[src/rtl/pr_timer.sv]
// rtl/pr_timer.sv - memory-mapped countdown timer with one-shot/auto-reload modes and masked IRQ
module pr_timer #(
    parameter int DW = 32
) (
    input  logic          Clk,
    input  logic          Reset,
    input  logic          Sel,
    input  logic [1:0]    Addr,
    input  logic          We,
    input  logic [DW-1:0] DIn,
    output logic [DW-1:0] DOut,
    output logic          IRQ
);

    typedef enum logic [1:0] {
        S_IDLE = 2'd0,
        S_LOAD = 2'd1,
        S_CNT  = 2'd2,
        S_INT  = 2'd3
    } state_t;

    localparam logic [DW-1:0] ONE = {{(DW-1){1'b0}}, 1'b1};

    state_t        state_q, state_d;
    logic [3:0]    ctrl_q, ctrl_d;
    logic [DW-1:0] preset_q, preset_d;
    logic [DW-1:0] count_q, count_d;
    logic          irq_flag_q, irq_flag_d;

    logic wr_en;
    logic enable;
    logic auto_reload;
    logic unused_din_hi;

    assign wr_en       = We & Sel;
    assign enable      = ctrl_q[0];
    // Mode encodings 2 and 3 fall back to one-shot.
    assign auto_reload = (ctrl_q[2:1] == 2'b01);
    // CTRL only keeps bits [3:0]; the upper write-data bits are dropped.
    assign unused_din_hi = ^DIn[DW-1:4];

    always_comb begin
        state_d    = state_q;
        ctrl_d     = ctrl_q;
        preset_d   = preset_q;
        count_d    = count_q;
        irq_flag_d = irq_flag_q;

        unique case (state_q)
            S_IDLE: begin
                if (enable) state_d = S_LOAD;
            end
            S_LOAD: begin
                count_d = preset_q;
                state_d = S_CNT;
            end
            S_CNT: begin
                if (!enable) begin
                    state_d = S_IDLE;
                end else if (count_q > ONE) begin
                    count_d = count_q - ONE;
                end else begin
                    // A zero PRESET expires on the first count cycle, never wraps.
                    count_d    = '0;
                    irq_flag_d = 1'b1;
                    state_d    = S_INT;
                end
            end
            S_INT: begin
                if (auto_reload) begin
                    irq_flag_d = 1'b0;
                    state_d    = S_LOAD;
                end else begin
                    ctrl_d[0] = 1'b0;
                    state_d   = S_IDLE;
                end
            end
            default: state_d = S_IDLE;
        endcase

        // Bus writes are applied last so they override the FSM's CTRL and flag updates.
        if (wr_en) begin
            if (Addr == 2'd0) begin
                ctrl_d     = DIn[3:0];
                irq_flag_d = 1'b0;
            end else if (Addr == 2'd1) begin
                preset_d = DIn;
            end
        end
    end

    always_ff @(posedge Clk) begin
        if (Reset) begin
            state_q    <= S_IDLE;
            ctrl_q     <= '0;
            preset_q   <= '0;
            count_q    <= '0;
            irq_flag_q <= 1'b0;
        end else begin
            state_q    <= state_d;
            ctrl_q     <= ctrl_d;
            preset_q   <= preset_d;
            count_q    <= count_d;
            irq_flag_q <= irq_flag_d;
        end
    end

    always_comb begin
        DOut = '0;
        unique case (Addr)
            2'd0:    DOut = {{(DW-4){1'b0}}, ctrl_q};
            2'd1:    DOut = preset_q;
            2'd2:    DOut = count_q;
            default: DOut = '0;
        endcase
    end

    assign IRQ = ctrl_q[3] & irq_flag_q;

endmodule

[config.mk]
export PLATFORM = asap7
export DESIGN_NAME = pr_timer
export DESIGN_NICKNAME = d
export VERILOG_FILES = /design/src/rtl/pr_timer.sv
export SDC_FILE = /design/constraint.sdc
export NUM_CORES = 1
export LEC_CHECK = 0
export BUFFER_PORTS_ARGS = -buffer_cell BUFx2_ASAP7_75t_R
export CAP_MARGIN = 25
export CORE_MARGIN = 1
export CORE_UTILIZATION = 45
export CORNER = WC
export CTS_CLUSTER_DIAMETER = 10
export DETAILED_ROUTE_END_ITERATION = 16
export GPL_TIMING_DRIVEN = 0
export HOLD_SLACK_MARGIN = 6.0
export PLACE_DENSITY = 0.66
export SYNTH_ARGS = -nofsm -noshare
export SYNTH_HDL_FRONTEND = slang
export SYNTH_SLANG_ARGS = --single-unit
[constraint.sdc]
# times in ps, capacitances in fF
create_clock -name Clk -period 595 [get_ports Clk]
set_clock_uncertainty 15 [all_clocks]
set_input_delay 59.5 -clock Clk [delete_from_list [all_inputs] [get_ports Clk]]
set_output_delay 59.5 -clock Clk [all_outputs]
set_load 1 [all_outputs]
======== After elaboration in Yosys (flattened, before gate mapping) ========
Index checks and enable logic that the tools add are counted.
word-level totals
  bits in registers ....................... 71
  bits of input ports ..................... 38
operators by class
  bitwise operators ....................... 3
  $add $sub $neg .......................... 1
  equality and inequality tests ........... 9
  magnitude comparators ................... 1
  reduce and logical (&&, ||, !) cells .... 7
  muxes and demuxes ....................... 19
operators by type and width
  operator                 count
  $pmux W32 S3             1
  $mux W32                 2
  $pmux W32 S2             1
  $gt A32 B1 Y1 const B    1
  $sub A32 B1 Y32 const B  1
  $mux W1                  10
  $pmux W2 S4              1
  $eq A2 B1 Y1 const B     3
  $eq A2 B2 Y1 const B     3
  $mux W2                  3
  $reduce_and A2 Y1        3
  $logic_not A2 Y1         2
  $ne A2 B2 Y1 const B     2
  $ne A3 B3 Y1 const B     1
  $reduce_and A3 Y1        1
  $and A1 B1 Y1            2
  $pmux W1 S2              1
  $reduce_bool A2 Y1       1
  $not A1 Y1               1

======== Depth between registers and ports, before layout ========
Gate-level depths: netlist of run 1.
  depth after elaboration ................. 6
  gate-level depth with buffers ........... 8
  depth with buffers taken out ............ 5

======== Least setup slack after synthesis of run 1 ========
Ideal clock, no wire load.
  path type ............................... reg2reg
  from .................................... register count_q[6]
  to ...................................... register count_q[25]
  period minus slack after synthesis ...... 438.9 ps
  library setup time ...................... 8.2 ps
  slack ................................... 156.1 ps
  buffers on the path ..................... 1
  cell stages (with the launch flop) ...... 7
  data arrival time ....................... 415.6 ps
  cells stage by stage .................... DFFHQNx1 > AND4x1 > AND4x1 > AND4x1 > XNOR2x2 > OA211x2 > BUFx3
on the way
  cells in the longest elaborated chain, start to end .. 4
  elaborated cells between the ends (all ways) .. 5
  those cells by class .................... 1 x add/sub; 1 x order compare; 3 x mux
ends and longest elaborated chain
  what                                                     RTL line  text
  start, declared                                          27        logic [DW-1:0] count_q, count_d;
  start signal, assigned                                   103       count_q <= count_d;
  $sub A32 B1 Y32 / $gt A32 B1 Y1 (equally long branches)  61, 60
  $mux W32 (*)                                             60        end else if (count_q > ONE) begin
  $mux W32 (*)                                             58        if (!enable) begin
  $pmux W32 S2 (*)                                         49        unique case (state_q)
Every way passes the cells marked *; elsewhere a longest branch is shown, timed or not. The select of a mux whose other input is x is not followed.
A chain may end at the register's enable or synchronous reset.

======== Worst setup path after layout of run 1 ========
  from .................................... input port Addr[1]
  to ...................................... output port DOut[14]
on the way
  cells in the longest elaborated chain, start to end .. 2
  elaborated cells between the ends (all ways) .. 4
  those cells by class .................... 2 x eq/ne; 1 x mux; 1 x reduce/logical
ends and longest elaborated chain
  what                                  RTL line  text
  start, declared                       8         input logic [1:0] Addr,
  $eq A2 B2 Y1 (tied with other cells)  110       unique case (Addr)
  $pmux W32 S3 (*)                      110
  end, declared                         11        output logic [DW-1:0] DOut,
Every way passes the cells marked *; elsewhere a longest branch is shown, timed or not.

==> insert_results.sql, run 1 <==
INSERT INTO impl_metrics (metric_group, metric, value, unit) VALUES
('outcome', 'status', 'finished clean', ''),
('clocking', 'clock_tree.buffer_depth', '2', ''),
('detailed_routing', 'vias', '5505', ''),
('floorplanning', 'initial_utilization', '46.0', '%'),
('setup_path', 'critical_path.slowest_cell', 'BUFx2_ASAP7_75t_R', ''),
('logic_synthesis', 'yosys-top-cells-count', '71 x DFFHQNx1_ASAP7_75t_R, 64 x BUFx2_ASAP7_75t_R, 48 x NAND2x1_ASAP7_75t_R', ''),
('placed_design', 'final_gp_congestion', '0.603', ''),
('floorplanning', 'chipHeight', '14.3', 'um'),
('pwr', 'total_power_divided_by_cell_area', '3070', 'nW/um2'),
('sta', 'timing.fmax', '1.99', 'GHz'),
('pwr', 'cellInternalPower', '0.173', 'mW'),
('logic_synthesis', 'post-synth-top-count-cell', 'DFFHQNx1_ASAP7_75t_R', ''),
('logic_synthesis', 'postSynthNetCount', '569', ''),
('sta', 'rsz0062_at_grt', 'false', ''),
('pwr', 'relative_contribution_of_combinational_cells_to_total_power', '18.6', '%'),
('detailed_routing', 'viasPerCell', '7.82', ''),
('logic_synthesis', 'ys_seq_elements', '71', ''),
('clocking', 'cts.htree.levels', '3', ''),
('clocking', 'clock_latency', '94', 'ps'),
('setup_path', 'critPathMaxStageDelay', '108', 'ps'),
('floorplanning', 'die_area', '206', 'um2'),
('detailed_routing', 'final_routed_wirelength', '1730', 'um'),
('hold_path', 'worst_hold_path.endpoint', 'ctrl_q[0]', ''),
('logic_synthesis', 'synthesis.yosys.warnings', '1', ''),
('pwr', 'share_clk_of_total_power', '31.9', '%'),
('finish', 'post_route_cells_drive_above_1_share', '44.3', '%'),
('placed_design', 'io_buffer_count', '68', ''),
('setup_path', 'startpoint', 'Addr[1]', ''),
('detailed_routing', 'routedWlPerCell', '2.46', 'um'),
('pwr', 'p_leak', '1210', 'nW'),
('logic_synthesis', 'async_flop_share', '0', '%'),
('clocking', 'worst_setup_hold_path_clk_slew', '35', 'ps'),
('sta', 'pins_over_slew_limit', '0', ''),
('sta', 'timing.setup.tns', '0', 'ps'),
('clocking', 'tritoncts.num_buffers', '9', ''),
('detailed_routing', 'drt_iter0_markers', '108', ''),
('finish', 'layout.nets', '648', ''),
('pwr', 'netSwitchingFraction', '26.8', '%'),
('sta', 'hold_slack', '14.1', 'ps'),
('setup_path', 'critical_path.cell_chain', 'BUFx2, INVx1, NAND2x1, BUFx2, OAI22x1, BUFx2', ''),
('setup_path', 'cp.required', '521', 'ps'),
('pwr', 'power.ir.vdd_worst', '0.00108', 'V'),
('pwr', 'design_power_total', '0.238', 'mW'),
('logic_synthesis', 'synth.yosys.seq_area_share', '30.2', '%'),
('placed_design', 'dp.cells', '689', ''),
('global_route', 'grt_usage', '10.2', '%'),
('logic_synthesis', 'ys_dominant_reg_cell', 'DFFHQNx1_ASAP7_75t_R', ''),
('logic_synthesis', 'synth_cell_type_count', '41', ''),
('sta', 'fin_crit_sh', '84.4', '%'),
('pwr', 'p_seq_share', '49.5', '%'),
('clocking', 'post_cts.repair.setup_buffers', '0', ''),
('setup_path', 'setup.worst_path.start_class', 'input pin', ''),
('sta', 'final-setup-viol-count', '0', ''),
('floorplanning', 'core-area', '149', 'um2'),
('placed_design', 'detail_placement_hpwl', '1310', 'um'),
('logic_synthesis', 'synth_area_leader_cell', 'DFFHQNx1_ASAP7_75t_R', ''),
('logic_synthesis', 'post_synth_instance_area', '68.5', 'um2'),
('hold_path', 'holdCritStartpoint', 'DIn[0]', ''),
('clocking', 'number_of_hold_repair_buffers_added_at_the_cts_stage', '0', ''),
('finish', 'area_growth', '13.5', '%'),
('global_route', 'largest_net_degree_at_the_start_of_global_routing', '12', ''),
('pwr', 'total_switching_power', '0.0640', 'mW'),
('floorplanning', 'chipWidth', '14.3', 'um'),
('setup_path', 'highest_net_fanout_along_the_worst_path', '10', ''),
('run', 'cap_viol_max_count', '0', ''),
('detailed_routing', 'detail_route.drc_violations', '0', ''),
('sta', 'tightest_slew', '214', 'ps'),
('setup_path', 'worst_r2r_path_cells', '8', ''),
('setup_path', 'critPathArrivalTime', '428', 'ps'),
('floorplanning', 'top_level_ports', '71', ''),
('floorplanning', 'rows', '45', '');
-- stage by stage --
step / util, % / instance area (um2)
after floorplan: - / 68.5
after global placement: 51.1 / 76.1
after detailed placement: 51.1 / 76.1
after CTS: 52.2 / 77.7
after global routing: 52.2 / 77.7
final: 52.2 / 77.7
-- worst max path at each step --
stage                              to  slack, ps  depth (start not counted)
after detailed placement     DOut[14]         97                          6
after global routing         DOut[14]         81                          6
final                        DOut[14]         93                          6
after CTS                    DOut[14]         97                          6
after global placement       DOut[14]        102                          6
after floorplan           count_q[25]        156                          6
-- layout by cell type, fill, tap and decap left out, types with 8 or more instances in the layout --
cell                  synthesis  final
AND5x1_ASAP7_75t_R            8      8
OA211x2_ASAP7_75t_R          40     40
AO21x1_ASAP7_75t_R           25     25
INVx1_ASAP7_75t_R            32     32
BUFx4_ASAP7_75t_R             0      9
AOI211x1_ASAP7_75t_R          9      9
NAND2x1_ASAP7_75t_R          48     48
AO221x1_ASAP7_75t_R           9      9
AOI21x1_ASAP7_75t_R          11     11
BUFx2_ASAP7_75t_R            64    133
DFFHQNx1_ASAP7_75t_R         71     71
NOR2x1_ASAP7_75t_R           18     18
AND3x1_ASAP7_75t_R           13     13
AO222x2_ASAP7_75t_R          10     10
OR3x1_ASAP7_75t_R             9      9
OAI22x1_ASAP7_75t_R          42     42
AND4x1_ASAP7_75t_R           29     29
AND2x2_ASAP7_75t_R           16     16
OA21x2_ASAP7_75t_R           10     10
BUFx3_ASAP7_75t_R            16     16
-- state kept, by name, indices dropped and copies added (netlist names) --
| signal | cells |
|---|---|
| ctrl_q | 4 |
| irq_flag_q | 1 |
| preset_q | 32 |
| state_q | 2 |
| count_q | 32 |
-- routing by layer --
metal	vias to the layer above	wire length, um	global-route usage [%]
M7	-	0	0
M6	0	0	0
M2	3027	709	24.1
M1	2084	-	-
M5	0	43	3.07
M3	342	826	19.7
M4	52	150	2.59
-- logic make-up (layout without fill, tap and decap cells) --
family	Yosys count	after routing	share of synthesized area, %
buf+inv	121	204	12.6
simple gates	158	158	22.4
compound gates	171	171	32.4
flops	71	71	30.2
xor+xnor	10	10	2.38
-- critical path: cells and delay by family --
kind            cells  cell delay [ps]
buf+inv             4              218
simple gates        1              105
compound gates      1               37
-- cell type report --
type,instances,area (um2)
Sequential cell,71,20.7
Timing Repair Buffer,68,4.96
Clock buffer,13,1.52
Clock inverter,2,0.146
Buffer,88,7.14
Fill cell,812,71.2
Inverter,33,1.46
Tap cell,90,2.62
Multi-Input combinational cell,339,39.2
-- power by group through the flow --
stage / Combinational (mW) / Sequential [mW] / Clock (mW)
after floorplan: 0.0350 / 0.122 / 0
after global placement: 0.0436 / 0.122 / 0
after detailed placement: 0.0439 / 0.122 / 0
after CTS: 0.0441 / 0.118 / 0.0773
after global routing: 0.0460 / 0.118 / 0.0805
final: 0.0443 / 0.118 / 0.0760
Power figures use the tool's default switching activity.
==> run 2: changes to the inputs <==
==> constraint.sdc (replaced) <==
# times in ps, capacitances in fF
create_clock -name Clk -period 490 [get_ports Clk]
set_clock_uncertainty 15 [all_clocks]
set_input_delay 49 -clock Clk [delete_from_list [all_inputs] [get_ports Clk]]
set_output_delay 49 -clock Clk [all_outputs]
set_load 1 [all_outputs]
==> run 2 against run 1 <==
  * Register-to-register slack lost 93 ps
  * Combinational power is 22% higher
  * Global-route usage unchanged
  * Critical path type is now reg2reg
  * Largest cell class unchanged
==> insert_results.sql, run 2 (synthesis gave the netlist of run 1 again) <==
INSERT INTO impl_metrics (metric_group, metric, value, unit) VALUES
('outcome', 'status', 'finished clean', ''),
('clocking', 'clock_latency', '94', 'ps'),
('setup_path', 'critical_path.cell_chain', 'AND5x2, AND4x2, AO31x2, BUFx6f, OAI22x1, AO222x2', ''),
('finish', 'area_growth', '14.0', '%'),
('clocking', 'clockRootBuffer', 'BUFx4_ASAP7_75t_R', ''),
('detailed_routing', 'detailedRoute.firstPassIterationCount', '4', ''),
('finish', 'post_route_cells_drive_above_1_share', '44.8', '%'),
('setup_path', 'cp.required', '563', 'ps'),
('placed_design', 'detail_placement_hpwl', '1310', 'um'),
('sta', 'hold_slack', '11.8', 'ps'),
('sta', 'fin_crit_sh', '98.5', '%'),
('detailed_routing', 'routedWlPerCell', '2.45', 'um'),
('floorplanning', 'chipHeight', '14.3', 'um'),
('setup_path', 'setup.worst_path.start_class', 'flop', ''),
('finish', 'multi_input_comb_area', '39.2', 'um2'),
('hold_path', 'holdCritStartpoint', 'Sel', ''),
('sta', 'report.final.hold_viol_count', '0', ''),
('sta', 'timing.setup.tns', '0', 'ps'),
('finish', 'final_common_cell', 'BUFx2_ASAP7_75t_R', ''),
('clocking', 'worst_setup_hold_path_clk_slew', '36', 'ps'),
('placed_design', 'final_gp_congestion', '0.603', ''),
('setup_path', 'setup.worst_path.end_class', 'flop', ''),
('sta', 'pins_over_slew_limit', '0', ''),
('detailed_routing', 'viasPerCell', '7.77', ''),
('detailed_routing', 'final_antenna_net_count', '0', ''),
('global_route', 'grt_overflow', '0', ''),
('clocking', 'tritoncts.num_buffers', '9', ''),
('setup_path', 'critical_setup_path_class', 'reg2reg', ''),
('finish', 'top_regs', 'count_q (32), preset_q (32), ctrl_q (4)', ''),
('sta', 'tightest_slew', '114', 'ps'),
('setup_path', 'highest_net_fanout_along_the_worst_path', '10', ''),
('setup_path', 'startpoint', 'count_q[18]', ''),
('global_route', 'largest_net_degree_at_the_start_of_global_routing', '12', ''),
('finish', 'diodes', '0', ''),
('detailed_routing', 'detail_route.drc_violations', '0', ''),
('sta', 'timing.fmax', '2.07', 'GHz'),
('sta', 'rsz0062_at_grt', 'false', ''),
('floorplanning', 'core-area', '149', 'um2'),
('floorplanning', 'initial_utilization', '46.0', '%'),
('clocking', 'cts_tree', 'done', ''),
('global_route', 'grt_first_pass_wirelength', '2630', 'um'),
('floorplanning', 'chipWidth', '14.3', 'um'),
('sta', 'fin_ws', '7.32', 'ps'),
('pwr', 'p_leak', '1210', 'nW'),
('setup_path', 'critPathMaxStageDelay', '119', 'ps'),
('sta', 'slew_headroom', '64.3', '%'),
('sta', 'final-setup-viol-count', '0', ''),
('detailed_routing', 'final_routed_wirelength', '1730', 'um'),
('global_route', 'first_global_vias', '5119', ''),
('clocking', 'tritoncts_num_sinks', '71', ''),
('clocking', 'cts.htree.levels', '3', ''),
('floorplanning', 'rows', '45', ''),
('finish', 'post-route-util', '52.4', '%'),
('setup_path', 'rr_startpoint', 'count_q[18]', ''),
('run', 'cap_viol_max_count', '0', ''),
('setup_path', 'critical_path.slowest_cell', 'DFFHQNx1_ASAP7_75t_R', ''),
('detailed_routing', 'm2_length', '703', 'um'),
('floorplanning', 'top_level_ports', '71', ''),
('floorplanning', 'die_area', '206', 'um2'),
('clocking', 'clock_tree.buffer_depth', '2', ''),
('detailed_routing', 'vias', '5503', ''),
('detailed_routing', 'm4_length', '159', 'um'),
('finish', 'layout.nets', '652', ''),
('sta', 'period_needed', '483', 'ps'),
('finish', 'layout_common_cells', '137 x BUFx2_ASAP7_75t_R, 71 x DFFHQNx1_ASAP7_75t_R, 47 x NAND2x1_ASAP7_75t_R', ''),
('finish', 'n_fill_cell', '812', ''),
('global_route', 'grt_usage', '10.2', '%'),
('pwr', 'total_power_divided_by_cell_area', '3710', 'nW/um2'),
('pwr', 'power.ir.vdd_worst', '0.00115', 'V'),
('placed_design', 'io_buffer_count', '68', ''),
('placed_design', 'dpl_worst_slack', '4.09', 'ps'),
('finish', 'sequential_cell_area', '20.7', 'um2'),
('detailed_routing', 'm3_routed_wl', '829', 'um'),
('detailed_routing', 'drt_iter0_markers', '114', ''),
('hold_path', 'min_path_type', 'in2reg', ''),
('setup_path', 'critPathArrivalTime', '555', 'ps');
## run 2: cell count changes in the layout (fill, tap and decap cells not counted), sizes merged
cell,change
BUF,+4
## run 2: through the flow
| step | cells | total power [mW] | instance area (um2) |
|---|---|---|---|
| after floorplan | 531 | 0.190 | 68.5 |
| after global placement | 689 | 0.201 | 76.1 |
| after detailed placement | 689 | 0.202 | 76.1 |
| after CTS | 705 | 0.291 | 77.8 |
| after global routing | 708 | 0.297 | 78.1 |
| final | 708 | 0.290 | 78.1 |
## run 2: metal layers
metal,part of all wire [%],track usage [%],vias up
M7,0,0,-
M5,2.5,3.07,0
M2,41,24.0,3019
M3,48,19.7,339
M4,9.2,2.63,53
M6,0,0,0
M1,-,-,2092
## run 2: worst max-delay path, delay by kind of cell (launching register included)
| family | cells | cell delay, ps |
|---|---|---|
| DFF | 1 | 119 |
| buffers and inverters | 1 | 42 |
| AOI/OAI and AO/OA | 3 | 142 |
| and+or+nand+nor | 2 | 154 |
## run 2: power by group
part           switching [mW]  internal, mW
sequential            0.00422         0.139
combinational          0.0264        0.0268
clock                  0.0475        0.0449
## run 2: path summary, 6_finish.rpt
check	slack, ps	depth (start not counted)	end
worst max-delay path	7	6	count_q[2]
worst min-delay path	12	3	ctrl_q[0]
worst max register to register	7	6	count_q[2]
worst min register to register	95	1	count_q[17]
## run 2: area by class of cell
class,count,area share (%)
repair buffers,72,6.72
well taps,90,3.36
inverters,33,1.87
multi-input cells,339,50.3
clock buffers,13,1.94
plain buffers,88,9.15
flip-flops and latches,71,26.5
clock inverters,2,0.187
## run 2: timing repair
item,4_1_cts,5_1_grt
hold endpoints to repair,1,2
setup buffers,0,1
setup endpoints to repair,0,29
resized for setup,0,1
hold buffers,1,2
